$ cat src/rtl/pipe_hazard_ctrl_if.sv
// pipe_hazard_ctrl_if: ID/EX hazard inputs and pipeline control outputs between datapath and controller
interface pipe_hazard_ctrl_if #(parameter int RA_W = 5, parameter int CNT_W = 16);
  logic            id_valid;
  logic [RA_W-1:0] id_rs;
  logic [RA_W-1:0] id_rt;
  logic            id_uses_rt;
  logic [RA_W-1:0] id_rwd;
  logic            id_is_load;
  logic            ex_br_taken;
  logic            mem_busy;
  logic            pc_stall;
  logic            ifid_stall;
  logic            ifid_flush;
  logic            idex_bubble;
  logic            pipe_freeze;
  logic [1:0]      fwd_a_sel;
  logic [1:0]      fwd_b_sel;
  logic [CNT_W-1:0] stall_cycles;
  modport master(
    output id_valid, id_rs, id_rt, id_uses_rt, id_rwd, id_is_load, ex_br_taken, mem_busy,
    input  pc_stall, ifid_stall, ifid_flush, idex_bubble, pipe_freeze, fwd_a_sel, fwd_b_sel, stall_cycles
  );
  modport slave(
    input  id_valid, id_rs, id_rt, id_uses_rt, id_rwd, id_is_load, ex_br_taken, mem_busy,
    output pc_stall, ifid_stall, ifid_flush, idex_bubble, pipe_freeze, fwd_a_sel, fwd_b_sel, stall_cycles
  );
endinterface

$ cat src/rtl/pipe_hazard_ctrl.sv
// pipe_hazard_ctrl: stall/bubble/flush/freeze and EX forwarding control for a 5-stage pipeline
module pipe_hazard_ctrl #(
  parameter int RA_W  = 5,
  parameter int CNT_W = 16
) (
  input logic clk,
  input logic rst,
  pipe_hazard_ctrl_if.slave bus
);
  typedef enum logic {RUN, FREEZE} state_t;
  state_t r_state, w_state_nx;
  logic             r_pend;
  logic [CNT_W-1:0] r_cnt;
  logic [RA_W-1:0]  r_ex_rd, r_ex_rs, r_ex_rt, r_mem_rd, r_wb_rd;
  logic             r_ex_ld, r_ex_urt, r_mem_ld;
  logic             w_flush, w_lu, w_stall, w_kill;
  logic [1:0]       w_fwd_a, w_fwd_b;
  // a pending flush only exists after a frozen cycle, so it is applied on leaving FREEZE
  always_comb begin
    w_state_nx = bus.mem_busy ? FREEZE : RUN;
    w_flush    = !bus.mem_busy && (bus.ex_br_taken || (r_state == FREEZE && r_pend));
    w_lu       = !bus.mem_busy && !w_flush && bus.id_valid && r_ex_ld && (|r_ex_rd) &&
                 (r_ex_rd == bus.id_rs || (bus.id_uses_rt && r_ex_rd == bus.id_rt));
    w_stall    = bus.mem_busy || w_lu;
    w_kill     = w_flush || w_lu || !bus.id_valid;
    w_fwd_a    = ((|r_mem_rd) && !r_mem_ld && r_mem_rd == r_ex_rs) ? 2'b01 :
                 ((|r_wb_rd) && r_wb_rd == r_ex_rs) ? 2'b10 : 2'b00;
    w_fwd_b    = !r_ex_urt ? 2'b00 :
                 ((|r_mem_rd) && !r_mem_ld && r_mem_rd == r_ex_rt) ? 2'b01 :
                 ((|r_wb_rd) && r_wb_rd == r_ex_rt) ? 2'b10 : 2'b00;
  end
  always_ff @(posedge clk) begin
    if (rst) begin
      r_state  <= RUN;
      r_pend   <= 1'b0;
      r_cnt    <= '0;
      r_ex_rd  <= '0;
      r_ex_rs  <= '0;
      r_ex_rt  <= '0;
      r_ex_ld  <= 1'b0;
      r_ex_urt <= 1'b0;
      r_mem_rd <= '0;
      r_mem_ld <= 1'b0;
      r_wb_rd  <= '0;
    end else begin
      r_state <= w_state_nx;
      r_pend  <= bus.mem_busy ? (r_pend || bus.ex_br_taken) : 1'b0;
      if (w_stall && !(&r_cnt)) r_cnt <= r_cnt + 1'b1;
      if (!bus.mem_busy) begin
        r_wb_rd  <= r_mem_rd;
        r_mem_rd <= r_ex_rd;
        r_mem_ld <= r_ex_ld;
        r_ex_rd  <= w_kill ? '0 : bus.id_rwd;
        r_ex_rs  <= w_kill ? '0 : bus.id_rs;
        r_ex_rt  <= w_kill ? '0 : bus.id_rt;
        r_ex_ld  <= !w_kill && bus.id_is_load;
        r_ex_urt <= !w_kill && bus.id_uses_rt;
      end
    end
  end
  assign bus.pc_stall     = w_stall;
  assign bus.ifid_stall   = w_stall;
  assign bus.ifid_flush   = w_flush;
  assign bus.idex_bubble  = w_flush || w_lu;
  assign bus.pipe_freeze  = bus.mem_busy;
  assign bus.fwd_a_sel    = w_fwd_a;
  assign bus.fwd_b_sel    = w_fwd_b;
  assign bus.stall_cycles = r_cnt;
endmodule

$ cat src/flat_wrapper.sv
// flat-port wrapper written by rule: the top's interface ports become plain ports
module pipe_hazard_ctrl_flat 
#(
  parameter int RA_W  = 5,
  parameter int CNT_W = 16
)
  (clk, rst, bus_id_valid, bus_id_rs, bus_id_rt, bus_id_uses_rt, bus_id_rwd, bus_id_is_load, bus_ex_br_taken, bus_mem_busy, bus_pc_stall, bus_ifid_stall, bus_ifid_flush, bus_idex_bubble, bus_pipe_freeze, bus_fwd_a_sel, bus_fwd_b_sel, bus_stall_cycles);
  pipe_hazard_ctrl_if #(.RA_W(RA_W), .CNT_W(CNT_W)) bus_i ();
  input logic clk;
  input logic rst;
  input wire logic [$bits(bus_i.id_valid)-1:0] bus_id_valid;
  input wire logic [$bits(bus_i.id_rs)-1:0] bus_id_rs;
  input wire logic [$bits(bus_i.id_rt)-1:0] bus_id_rt;
  input wire logic [$bits(bus_i.id_uses_rt)-1:0] bus_id_uses_rt;
  input wire logic [$bits(bus_i.id_rwd)-1:0] bus_id_rwd;
  input wire logic [$bits(bus_i.id_is_load)-1:0] bus_id_is_load;
  input wire logic [$bits(bus_i.ex_br_taken)-1:0] bus_ex_br_taken;
  input wire logic [$bits(bus_i.mem_busy)-1:0] bus_mem_busy;
  output wire logic [$bits(bus_i.pc_stall)-1:0] bus_pc_stall;
  output wire logic [$bits(bus_i.ifid_stall)-1:0] bus_ifid_stall;
  output wire logic [$bits(bus_i.ifid_flush)-1:0] bus_ifid_flush;
  output wire logic [$bits(bus_i.idex_bubble)-1:0] bus_idex_bubble;
  output wire logic [$bits(bus_i.pipe_freeze)-1:0] bus_pipe_freeze;
  output wire logic [$bits(bus_i.fwd_a_sel)-1:0] bus_fwd_a_sel;
  output wire logic [$bits(bus_i.fwd_b_sel)-1:0] bus_fwd_b_sel;
  output wire logic [$bits(bus_i.stall_cycles)-1:0] bus_stall_cycles;
  assign bus_i.id_valid = bus_id_valid;
  assign bus_i.id_rs = bus_id_rs;
  assign bus_i.id_rt = bus_id_rt;
  assign bus_i.id_uses_rt = bus_id_uses_rt;
  assign bus_i.id_rwd = bus_id_rwd;
  assign bus_i.id_is_load = bus_id_is_load;
  assign bus_i.ex_br_taken = bus_ex_br_taken;
  assign bus_i.mem_busy = bus_mem_busy;
  assign bus_pc_stall = bus_i.pc_stall;
  assign bus_ifid_stall = bus_i.ifid_stall;
  assign bus_ifid_flush = bus_i.ifid_flush;
  assign bus_idex_bubble = bus_i.idex_bubble;
  assign bus_pipe_freeze = bus_i.pipe_freeze;
  assign bus_fwd_a_sel = bus_i.fwd_a_sel;
  assign bus_fwd_b_sel = bus_i.fwd_b_sel;
  assign bus_stall_cycles = bus_i.stall_cycles;
  pipe_hazard_ctrl #(.RA_W(RA_W), .CNT_W(CNT_W)) u_core (.clk(clk), .rst(rst), .bus(bus_i));
endmodule
$ cat config.mk
export PLATFORM = ihp-sg13g2
export DESIGN_NAME = pipe_hazard_ctrl_flat
export DESIGN_NICKNAME = d
export VERILOG_FILES = /design/src/rtl/pipe_hazard_ctrl_if.sv /design/src/rtl/pipe_hazard_ctrl.sv /design/src/flat_wrapper.sv
export SDC_FILE = /design/constraint.sdc
export NUM_CORES = 1
export LEC_CHECK = 0
export ABC_AREA = 1
export BUFFER_PORTS_ARGS = -buffer_cell sg13g2_buf_2
export CAP_MARGIN = 10
export CORE_MARGIN = 20
export CORE_UTILIZATION = 45
export DETAILED_ROUTE_END_ITERATION = 10
export PLACE_DENSITY = 0.73
export SKIP_CTS_REPAIR_TIMING = 1
export SLEW_MARGIN = 10
export SYNTH_ARGS = -nofsm -noshare
export SYNTH_HDL_FRONTEND = slang
export SYNTH_SLANG_ARGS = --single-unit
$ cat constraint.sdc
create_clock -name clk -period 1.65 [get_ports clk]
set_input_delay 0.2475 -clock clk [delete_from_list [all_inputs] [get_ports clk]]
set_output_delay 0.2475 -clock clk [all_outputs]
set_load 0.02 [all_outputs]
# After elaboration in Yosys (flattened, before gate mapping)
# Index checks and enable logic that the tools add are counted.
totals:
  regBits: 46
  latch_bits: 0
  ram_bits: 0
  rom_bits: 0
  output_inout_bits: 25
  word_cells: 61
  n_memories: 0
op_classes:
  add_sub_neg: 1
  mul: 0
  div_mod_pow: 0
  magnitude_cmp: 0
  n_eq_ne: 6
  n_shift: 0
  mux: 9
  bitwise: 1
  reduce_logical: 33
ops:
  columns: ["op", "n"]
  rows:
  - ["5-bit == test", 6]
  - ["16-bit by 1-bit adder with 16-bit output (second input constant)", 1]
  - ["1-bit logical AND", 16]
  - ["16-bit AND reduction", 1]
  - ["5-bit 2-to-1 mux", 3]
  - ["5-bit OR reduction", 3]
  - ["2-bit 2-to-1 mux", 5]
  - ["1-bit logical NOT", 6]
  - ["1-bit logical OR", 6]
  - ["2-bit OR reduction", 1]
  - ["1-bit 2-to-1 mux", 1]
  - ["1-bit NOT", 1]

# Logic depth before layout (Yosys ltp)
# Gate-level depths: netlist of run 1.
depth:
  depth_word: 13
  mapped_depth: 13
  depth_no_buf: 13

# Worst setup path after synthesis of run 1
# Ideal clock, no wire load.
synth_timing:
  path_type: "reg2reg"
  from: "register u_core.r_cnt[0] (netlist: u_core.bus.stall_cycles[0])"
  to: "register u_core.r_cnt[8] (netlist: u_core.bus.stall_cycles[8])"
  setup_time_ns: 0.123
  arrival_time_ns: 1.392
  setup_slack_ns: 0.135
  stages_incl_launch_ff: 13
  n_path_buf: 2
  cell_sequence: "dfrbpq_1 nand2_2 nor3_2 nand4_1 nor3_2 nand3_1 nor3_2 nand3_1 buf_4 buf_8 nand2_1 nand2_1 a21oi_1"
synth_between:
  elab_chain_len: 3
  elab_cells_between_ends: 4
  cone_classes: "1 x add/sub; 3 x reduce/logical"
synth_rtl:
  columns: ["element", "line_no", "rtl"]
  rows:
  - ["start, declared", "pipe_hazard_ctrl.sv:13", "logic [CNT_W-1:0] r_cnt;"]
  - ["start signal, assigned", "pipe_hazard_ctrl.sv:48", "if (w_stall && !(&r_cnt)) r_cnt <= r_cnt + 1'b1;"]
  - ["branches (longest 3 deep; another with 16-bit by 1-bit adder with 16-bit output)", null, null]
# Parallel ways; which one is timed is not known.
# A chain may end at the register's enable or synchronous reset.

# Worst setup path in the final report of run 1
layout_timing:
  from: "register u_core.r_cnt[0] (netlist: u_core.bus.stall_cycles[0])"
  to: "register u_core.r_cnt[5] (netlist: u_core.bus.stall_cycles[5])"
# Same word-level chain as after synthesis.

==> reports/results.txt, run 1 <==
Outcome -> finished, final reports clean
Longest Clk Path Bufs -> 2
Min cycle time layout -> 1.61 ns
Design Power -> 2.18 mW
FF-to-FF Start -> u_core.bus.stall_cycles[0]
Crit share post-route -> 97.6%
Synthesized area per cell -> 15.0 um^2
Final #Nets -> 444
Min-delay src -> rst
Worst skew pair latency -> 0.23 ns
Fillers -> 528
Share of cells above drive strength 1 -> 17.8%
CTS clk-pin slew, worst paths -> 0.05 ns
Share of the synthesized area in the top cell type -> 49.4%
Antenna violations before repair -> 0
Worst Path Buf+Inv -> 2
Mapped Area -> 0.00456 mm^2
Reg2Reg Capture Point -> u_core.bus.stall_cycles[5]
# rows -> 25
Final hold slack -> 0.159 ns
Crit Path Class -> flip-flop to flip-flop
Detailed-route DRC error count -> 0
Rel. slew slack -> 91.8%
Total number of vias -> 2216
Final Setup Violations -> 0
Number of synthesized register bits -> 46
Crit path cell chain -> nand2_2, nor3_2, nand4_1, nor3_2, nand3_1, nor3_2, nand3_1, buf_4, buf_8, nand2_1, nand2_2, a21oi_2
Total Wirelength -> 8520 um
Yosys cell types -> 23
Slew @ Worst Pin -> 0.207 ns
Synth area leader -> dfrbpq_1
Metal2 wire length -> 4650 um
Gr usage total -> 6.09%
Seq/Total Area, Yosys -> 49.4%
Sequential cell area -> 0.00226 mm^2
Cells after synthesis -> 303
Drt first pass iters -> 4
Diodes inserted -> 0
WL Metal4 -> 119 um
Flop2flop setup slack -> 0.04 ns
Vias in the first global route -> 2302
IO Port Bufs -> 46
Pint -> 1.81 mW
Layout area overhead -> 22.8%
Arr. time, crit path -> 1.72 ns
Area of the multi-input gates -> 0.00197 mm^2
CTS tree -> built
Crit-path leading delay family -> simple AND/OR/NAND/NOR gates
Clock skew -> 0.00568 ns
# Max-Cap Violations -> 0
Avg WL per Cell -> 20.2 um
Area contributors post-synth -> dfrbpq_1, nand3_1, o21ai_1
PD cells -> 389 mW/mm^2
Setup crit end kind -> flip-flop
Antenna Nets Post-Route -> 0
CP Max Fanout -> 8
Peak Freq -> 0.621 GHz
DP HPWL -> 6810 um
Largest net degree at the start of global routing -> 9
Reg power frac -> 71.5%
CP dominant cell by count -> nor3_2
Logic gate share of total power -> 8.0%
Unrepaired setup endpoints after global routing -> yes
Total grt overflow -> 0
Worst r2r path cells -> 12
CTS sink cnt -> 46
Detail Route Metal3 WL -> 3760 um
IO Pins -> 47
Initial Utilization -> 48.1%
First-pass GRT wire length -> 13500 um
Min-Delay Path Class -> primary input to flip-flop
YS warnings -> 1
Inserted Clock Buffers -> 9
Die height -> 141 um
Sw Pwr -> 0.365 mW
Fin. Hold Viols -> 0
Hold Path End -> u_core.r_state
Clock share of power -> 20.5%
VDD IR max -> 0.00509 V
RD Place Congestion -> 0.536
Critical path depth in cells -> 12
Pins over their fanout limit -> 0
CTS H-tree depth -> 3
Switching Fraction -> 16.8%
Clock Tree Root -> buf_4
Fin. max-slew vios -> 0
Slowest CP cell -> dfrbpq_1
Full die area -> 0.0198 mm^2
Slowest cell delay on critical path -> 0.19 ns
Via/cell ratio -> 5.25
Hold path depth -> 2
# Taps -> 0
Core area -> 0.00948 mm^2
Die X-Extent -> 141 um
Leakage -> 264 nW
DR iter-0 viols -> 153
CP required -> 1.76 ns
Critical Path Start Type -> flip-flop
## power by group through the flow
stage | sequential [mW] | clock [mW] | combinational (mW)
2_1_floorplan | 1.57 | 0 | 0.104
3_3_place_gp | 1.57 | 0 | 0.165
3_5_place_dp | 1.58 | 0 | 0.167
4_1_cts | 1.56 | 0.462 | 0.168
5_1_grt | 1.56 | 0.498 | 0.194
6_report | 1.56 | 0.446 | 0.174
## final cells by class
type | instances | share of cell area (%)
timing repair buffer | 75 | 11.7
clock buffer | 9 | 2.33
multi-input combinational | 201 | 35.3
sequential | 46 | 40.3
clock inverter | 2 | 0.194
inverter | 43 | 4.31
tie | 46 | 5.96
## sequential cells by signal, summed over array words and instances, names as in the netlist
register                 count
u_core.r_state               1
u_core.bus.stall_cycles     16
u_core.r_ex_rs               5
u_core.r_mem_rd              5
u_core.r_ex_rt               5
u_core.r_ex_rd               5
u_core.r_pend                1
u_core.r_ex_ld               1
u_core.r_mem_ld              1
u_core.r_ex_urt              1
u_core.r_wb_rd               5
## layout by cell type (no fill, tap or decap)
cell type | synthesis | routed
buf_2 | 0 | 47
tiehi | 1 | 46
dfrbpq_1 | 46 | 45
inv_1 | 43 | 43
nand3_1 | 36 | 36
o21ai_1 | 33 | 33
nand2_1 | 36 | 29
buf_1 | 9 | 26
xnor2_1 | 18 | 18
a21oi_1 | 20 | 18
nor2_1 | 16 | 16
xor2_1 | 11 | 11
buf_4 | 1 | 10
nand2_2 | 2 | 9
nor2b_1 | 8 | 8
nand4_1 | 5 | 5
nor4_1 | 5 | 5
nor3_1 | 4 | 4
nor3_2 | 3 | 3
a21oi_2 | 0 | 2
and2_1 | 1 | 1
nand2b_1 | 1 | 1
inv_2 | 0 | 1
inv_4 | 0 | 1
a221oi_1 | 1 | 1
a22oi_1 | 1 | 1
buf_8 | 2 | 1
dfrbpq_2 | 0 | 1
## worst max path at each step
stage / from / to / slack, ns
2_1_floorplan: u_core.bus.stall_cycles[0] / u_core.bus.stall_cycles[8] / 0.13
3_3_place_gp: u_core.bus.stall_cycles[1] / u_core.bus.stall_cycles[5] / 0.09
3_5_place_dp: u_core.bus.stall_cycles[1] / u_core.bus.stall_cycles[7] / -0.02
4_1_cts: u_core.r_ex_rd[1] / bus_pc_stall / -0.03
5_1_grt: u_core.bus.stall_cycles[0] / u_core.bus.stall_cycles[4] / -0.07
6_report: u_core.bus.stall_cycles[0] / u_core.bus.stall_cycles[5] / 0.04
## kinds of logic (layout without fill, tap and decap cells)
logic type | after synthesis | in the layout | share of synthesized area (%)
other | 1 | 46 | 0.159
xor gates and xnor gates | 29 | 29 | 9.23
AOI/OAI and AO/OA | 55 | 55 | 11.1
and+or+nand+nor | 117 | 117 | 22.2
buffers and inverters | 55 | 129 | 7.92
DFF | 46 | 46 | 49.4
## layer usage
| metal | vias up | global-route usage [%] | share of wire [%] |
|---|---|---|---|
| Metal5 | - | 0 | 0 |
| Metal1 | 1231 | - | - |
| Metal2 | 961 | 15.7 | 55 |
| Metal4 | 0 | 0 | 1.4 |
| Metal3 | 24 | 9.44 | 44 |
## per-stage QoR
step	setup TNS [ns]	std cells	setup WS, ns	cell area (um^2)	util (%)
3_3_place_gp	0	405	0.0858	5350	56.4
6_report	0	422	0.0397	5600	59.1
3_5_place_dp	-0.0408	405	-0.0155	5350	56.4
2_1_floorplan	0	348	0.135	4890	-
5_1_grt	-0.647	422	-0.0726	5600	59.1
4_1_cts	-0.217	416	-0.0337	5490	57.9
## synthesized netlist by cell type
master     n
dfrbpq_1  46
inv_1     43
nand2_1   36
nand3_1   36
o21ai_1   33
a21oi_1   20
xnor2_1   18
nor2_1    16
xor2_1    11
buf_1      9
nor2b_1    8
nand4_1    5
nor4_1     5
nor3_1     4
nor3_2     3
buf_8      2
nand2_2    2
a221oi_1   1
a22oi_1    1
and2_1     1
buf_4      1
nand2b_1   1
tiehi      1
(Power assumes the default switching activity.)
==> inputs of run 2 (changes only) <==
--- a/config.mk
+++ b/config.mk
@@ -8,10 +8,12 @@
 export ABC_AREA = 1
 export BUFFER_PORTS_ARGS = -buffer_cell sg13g2_buf_2
 export CAP_MARGIN = 10
+export CELL_PAD_IN_SITES_DETAIL_PLACEMENT = 1
+export CELL_PAD_IN_SITES_GLOBAL_PLACEMENT = 2
 export CORE_MARGIN = 20
-export CORE_UTILIZATION = 45
+export CORE_UTILIZATION = 36
 export DETAILED_ROUTE_END_ITERATION = 10
-export PLACE_DENSITY = 0.73
+export PLACE_DENSITY = 0.87
 export SKIP_CTS_REPAIR_TIMING = 1
 export SLEW_MARGIN = 10
 export SYNTH_ARGS = -nofsm -noshare
==> reports/results.txt, run 2 (same netlist as run 1, synthesis figures left out) <==
Gr usage total -> 5.60% (was 6.09%)
Rel. slew slack -> 87.9% (was 91.8%)
Final hold slack -> 0.160 ns (was 0.159 ns)
GR Metal2 Demand/Resource -> 14.1% (was 15.7%)
CP required -> 1.76 ns (about the same)
Failing checks -> negative setup slack
Longest Clk Path Bufs -> 2 (unchanged)
DP Area -> 0.00536 mm^2 (was 0.00535 mm^2)
Leakage -> 392 nW (was 264 nW)
RD Place Congestion -> 0.528 (was 0.536)
Largest net degree at the start of global routing -> 9 (unchanged)
Clock Tree Root -> buf_4 (unchanged)
Peak Freq -> 0.606 GHz (was 0.621 GHz)
Setup TNS -> -0.000888 ns (was 0 ns)
CP Max Fanout -> 7 (was 8)
Fin util -> 46.5% (was 59.1%)
CTS sink cnt -> 46 (unchanged)
GRT busiest layer -> Metal2 (unchanged)
WL Metal4 -> 46 um (was 119 um)
PD cells -> 385 mW/mm^2 (was 389 mW/mm^2)
Worst skew pair latency -> 0.23 ns (about the same)
Design Area, Final -> 0.00572 mm^2 (was 0.00560 mm^2)
Final non-filler cell total -> 427 (was 422)
Fin. max-slew vios -> 0 (unchanged)
Worst Setup Slack, final -> -0.000888 ns (was 0.0397 ns)
Grt Metal3 use -> 8.96% (was 9.44%)
Design Power -> 2.20 mW (was 2.18 mW)
# rows -> 29 (was 25)
First-pass GRT wire length -> 14900 um (was 13500 um)
Final Setup Violations -> 1 (was 0)
DR iter-0 viols -> 94 (was 153)
# Taps -> 0 (unchanged)
Vias in the first global route -> 2369 (was 2302)
Antenna violations before repair -> 0 (unchanged)
Die height -> 153 um (was 141 um)
Arr. time, crit path -> 1.76 ns (was 1.72 ns)
CTS tree -> built (unchanged)
Initial Utilization -> 37.0% (was 48.1%)
Via/cell ratio -> 5.11 (was 5.25)
Slowest CP cell -> dfrbpq_2 (was dfrbpq_1)
Metal4 Use GR -> 0% (unchanged)
VDD IR max -> 0.00488 V (was 0.00509 V)
DP HPWL -> 7650 um (was 6810 um)
CTS H-tree depth -> 3 (unchanged)
Min-Delay Path Class -> primary input to flip-flop (unchanged)
Number of flip-flops in the largest register -> 16 (unchanged)
Total number of vias -> 2183 (was 2216)
Total grt overflow -> 0 (unchanged)
Crit share post-route -> 100% (was 97.6%)
IO Port Bufs -> 46 (unchanged)
Pins over their fanout limit -> 0 (unchanged)
Detailed-route DRC error count -> 0 (unchanged)
Avg WL per Cell -> 22.4 um (was 20.2 um)
Full die area -> 0.0233 mm^2 (was 0.0198 mm^2)
Total Wirelength -> 9580 um (was 8520 um)
IO Pins -> 47 (unchanged)
Share of cells above drive strength 1 -> 20.4% (was 17.8%)
Final #Nets -> 449 (was 444)
Setup crit end kind -> flip-flop (unchanged)
Detail Route Metal3 WL -> 4180 um (was 3760 um)
Setup WS pre-CTS -> 0.0130 ns (was -0.0155 ns)
Metal2 wire length -> 5360 um (was 4650 um)
Layout area overhead -> 25.5% (was 22.8%)
# Max-Cap Violations -> 0 (unchanged)
Die X-Extent -> 153 um (was 141 um)
CTS clk-pin slew, worst paths -> 0.05 ns (about the same)
Crit path cell chain -> nand2_2, nor3_2, nand4_1, nor3_2, nand3_1, nor3_2, nand3_1, buf_4, buf_8, nand3_1, buf_1, a21oi_2 (was nand2_2, nor3_2, nand4_1, nor3_2, nand3_1, nor3_2, nand3_1, buf_4, buf_8, nand2_1, nand2_2, a21oi_2)
Fin. Hold Viols -> 0 (unchanged)
Antenna Nets Post-Route -> 0 (unchanged)
Drt first pass iters -> 4 (unchanged)
Critical Path Start Type -> flip-flop (unchanged)
Core area -> 0.0123 mm^2 (was 0.00948 mm^2)
Most common cell after layout, fill and taps aside -> tiehi (was buf_2)
Clock skew -> 0.00884 ns (was 0.00568 ns)
Outcome -> finished, violations left (was finished, final reports clean)
Most frequent cells in the layout -> tiehi, buf_2, inv_1 (was buf_2, tiehi, dfrbpq_1)
Unrepaired setup endpoints after global routing -> yes (unchanged)
Crit Path Class -> flip-flop to flip-flop (unchanged)
Diodes inserted -> 0 (unchanged)
Placed insts -> 405 (unchanged)
Inserted Clock Buffers -> 9 (unchanged)
Min cycle time layout -> 1.65 ns (was 1.61 ns)
Slew @ Worst Pin -> 0.303 ns (was 0.207 ns)
Slowest cell delay on critical path -> 0.20 ns (was 0.19 ns)
==> run 2: area by class of cell <==
cell class | instances | area [um^2]
fillers | 897 | 6590
flip-flops and latches | 46 | 2260
multi-input cells | 201 | 2010
repair buffers | 80 | 733
tie cells | 46 | 334
inverters | 43 | 238
clock buffers | 9 | 131
clock inverters | 2 | 10.9
==> run 2: power by group <==
| group | internal [mW] | switching, mW |
|---|---|---|
| clock | 0.205 | 0.253 |
| combinational | 0.0742 | 0.111 |
| sequential | 1.54 | 0.0178 |
| total | 1.82 | 0.382 |
==> run 2: path summary, 6_finish.rpt <==
kind / startpoint / to / slack [ns] / cells past startpoint
setup / recovery: u_core.bus.stall_cycles[0] / u_core.bus.stall_cycles[8] / -0.0009 / 12
hold / removal: rst / u_core.r_state / 0.16 / 2
setup reg to reg: u_core.bus.stall_cycles[0] / u_core.bus.stall_cycles[8] / -0.0009 / 12
hold reg to reg: u_core.bus.stall_cycles[12] / u_core.bus.stall_cycles[12] / 0.31 / 2
==> run 2: worst max-delay path, delay by kind of cell (launching register included) <==
kind,cells,cell delay (ns)
AOI/OAI and AO/OA,1,0.05
DFF,1,0.20
and+or+nand+nor,8,1.00
buffers and inverters,3,0.29
==> run 2: metal layers <==
layer	part of all wire, %	vias up
Metal1	-	1229
Metal5	0	-
Metal3	44	12
Metal2	56	942
Metal4	0.48	0
==> inputs of run 3 (changes only) <==
--- a/config.mk
+++ b/config.mk
@@ -6,14 +6,14 @@
 export NUM_CORES = 1
 export LEC_CHECK = 0
 export ABC_AREA = 1
-export BUFFER_PORTS_ARGS = -buffer_cell sg13g2_buf_2
+export BUFFER_PORTS_ARGS = -buffer_cell sg13g2_buf_4
 export CAP_MARGIN = 10
 export CELL_PAD_IN_SITES_DETAIL_PLACEMENT = 1
 export CELL_PAD_IN_SITES_GLOBAL_PLACEMENT = 2
 export CORE_MARGIN = 20
 export CORE_UTILIZATION = 36
 export DETAILED_ROUTE_END_ITERATION = 10
-export PLACE_DENSITY = 0.87
+export PLACE_DENSITY_LB_ADDON = 0.1
 export SKIP_CTS_REPAIR_TIMING = 1
 export SLEW_MARGIN = 10
 export SYNTH_ARGS = -nofsm -noshare
==> reports/results.txt, run 3 (same netlist as run 1, synthesis figures left out) <==
Hold path depth -> 2 (unchanged)
Fillers -> 900 (was 897)
CTS H-tree depth -> 3 (unchanged)
Gr usage total -> 5.78% (was 5.60%)
Longest Clk Path Bufs -> 2 (unchanged)
Crit Path Class -> flip-flop to flip-flop (unchanged)
GRT busiest layer -> Metal2 (unchanged)
DP HPWL -> 7670 um (was 7650 um)
Initial Utilization -> 37.0% (unchanged)
Antenna violations before repair -> 0 (unchanged)
# Taps -> 0 (unchanged)
CP required -> 1.76 ns (about the same)
Grt Metal3 use -> 9.79% (was 8.96%)
Metal4 Use GR -> 0.215% (was 0%)
Critical Path Start Type -> flip-flop (unchanged)
Antenna Nets Post-Route -> 0 (unchanged)
Die height -> 153 um (unchanged)
Min cycle time layout -> 1.56 ns (was 1.65 ns)
Avg WL per Cell -> 22.3 um (was 22.4 um)
RD Place Congestion -> 0.531 (was 0.528)
Crit share post-route -> 94.5% (was 100%)
Clock Tree Root -> buf_4 (unchanged)
Diodes inserted -> 0 (unchanged)
# Max-Cap Violations -> 0 (unchanged)
Largest net degree at the start of global routing -> 9 (unchanged)
Area of the multi-input gates -> 0.00198 mm^2 (was 0.00201 mm^2)
Inserted Clock Buffers -> 9 (unchanged)
Rel. slew slack -> 87.2% (was 87.9%)
Final non-filler cell total -> 423 (was 427)
Placed insts -> 408 (was 405)
Final #Nets -> 445 (was 449)
Detail Route Metal3 WL -> 4490 um (was 4180 um)
PD cells -> 375 mW/mm^2 (was 385 mW/mm^2)
Total number of vias -> 2192 (was 2183)
IO Port Bufs -> 46 (unchanged)
Setup crit end kind -> flip-flop (unchanged)
Most common cell after layout, fill and taps aside -> buf_4 (was tiehi)
DR iter-0 viols -> 87 (was 94)
Worst skew pair latency -> 0.23 ns (about the same)
Most frequent cells in the layout -> buf_4, tiehi, inv_1, dfrbpq_1, nand3_1 (was tiehi, buf_2, inv_1)
Total grt overflow -> 0 (unchanged)
Core area -> 0.0123 mm^2 (unchanged)
Layout area overhead -> 29.1% (was 25.5%)
CTS sink cnt -> 46 (unchanged)
Vias in the first global route -> 2534 (was 2369)
Pins over their fanout limit -> 0 (unchanged)
Via/cell ratio -> 5.18 (was 5.11)
Outcome -> finished, final reports clean (was finished, violations left)
CP Max Fanout -> 4 (was 7)
CTS tree -> built (unchanged)
Min-Delay Path Class -> primary input to flip-flop (unchanged)
Worst r2r path cells -> 12 (unchanged)
Sequential cell area -> 0.00226 mm^2 (about the same)
Die X-Extent -> 153 um (unchanged)
GR Metal2 Demand/Resource -> 13.6% (was 14.1%)
Share of cells above drive strength 1 -> 19.6% (was 20.4%)
Number of flip-flops in the largest register -> 16 (unchanged)
Full die area -> 0.0233 mm^2 (unchanged)
Clock skew -> 0.00537 ns (was 0.00884 ns)
Leakage -> 386 nW (was 392 nW)
Total Wirelength -> 9430 um (was 9580 um)
Metal2 wire length -> 4820 um (was 5360 um)
First-pass GRT wire length -> 15400 um (was 14900 um)
CTS clk-pin slew, worst paths -> 0.04 ns (was 0.05 ns)
Peak Freq -> 0.641 GHz (was 0.606 GHz)
Unrepaired setup endpoints after global routing -> yes (unchanged)
Final hold slack -> 0.158 ns (was 0.160 ns)
Final Setup Violations -> 0 (was 1)
Fin. max-slew vios -> 0 (unchanged)
# rows -> 29 (unchanged)
VDD IR max -> 0.00272 V (was 0.00488 V)
Arr. time, crit path -> 1.67 ns (was 1.76 ns)
Drt first pass iters -> 4 (unchanged)
Fin. Hold Viols -> 0 (unchanged)
Slew @ Worst Pin -> 0.320 ns (was 0.303 ns)
IO Pins -> 47 (unchanged)
WL Metal4 -> 116 um (was 46 um)
Design Power -> 2.21 mW (was 2.20 mW)
Detailed-route DRC error count -> 0 (unchanged)
==> run 3: cell count changes in the layout (fill, tap and decap cells not counted), sizes merged <==
cell | previous run | this run
buf | 89 | 85
==> run 3: worst paths after layout <==
path | start | end | slack, ns
hold / removal | rst | u_core.r_state | 0.16
hold reg to reg | u_core.bus.stall_cycles[6] | u_core.bus.stall_cycles[6] | 0.31
setup / recovery | u_core.bus.stall_cycles[0] | u_core.bus.stall_cycles[1] | 0.09
setup reg to reg | u_core.bus.stall_cycles[0] | u_core.bus.stall_cycles[1] | 0.09
==> run 3: report_power, final <==
group,internal [mW],switching (mW)
Sequential,1.54,0.0181
Combinational,0.0883,0.109
Clock,0.204,0.251
==> run 3: critical path, cell delays in order (launching register included) <==
cell	delay, ns
dfrbpq_2	0.19
nand2_2	0.07
nor3_2	0.11
nand4_1	0.16
nor3_2	0.13
nand3_1	0.15
nor3_2	0.14
nand3_1	0.13
buf_4	0.12
buf_2	0.09
nand3_1	0.04
nand2_1	0.07
nor2_2	0.05
==> run 3: final cells by class <==
cell class	count	area share, %
clock buffers	9	2.22
clock inverters	2	0.185
inverters	43	4.13
multi-input cells	201	33.6
flip-flops and latches	46	38.4
tie cells	46	5.67
repair buffers	76	15.8
==> run 3: layer usage <==
metal / share of wire [%] / vias up
Metal1: - / 1220
Metal3: 48 / 21
Metal5: 0.032 / -
Metal4: 1.2 / 2
Metal2: 51 / 949
==> run 3: through the flow <==
step / util, % / TNS, ns / setup WS, ns / cell area, um^2
after floorplan: - / 0 / 0.135 / 4890
after global placement: 45.8 / 0 / 0.0750 / 5630
after detailed placement: 45.8 / 0 / 0.0431 / 5630
after CTS: 46.9 / -0.194 / -0.0973 / 5780
after global routing: 47.8 / -1.02 / -0.103 / 5890
final: 47.8 / 0 / 0.0909 / 5890
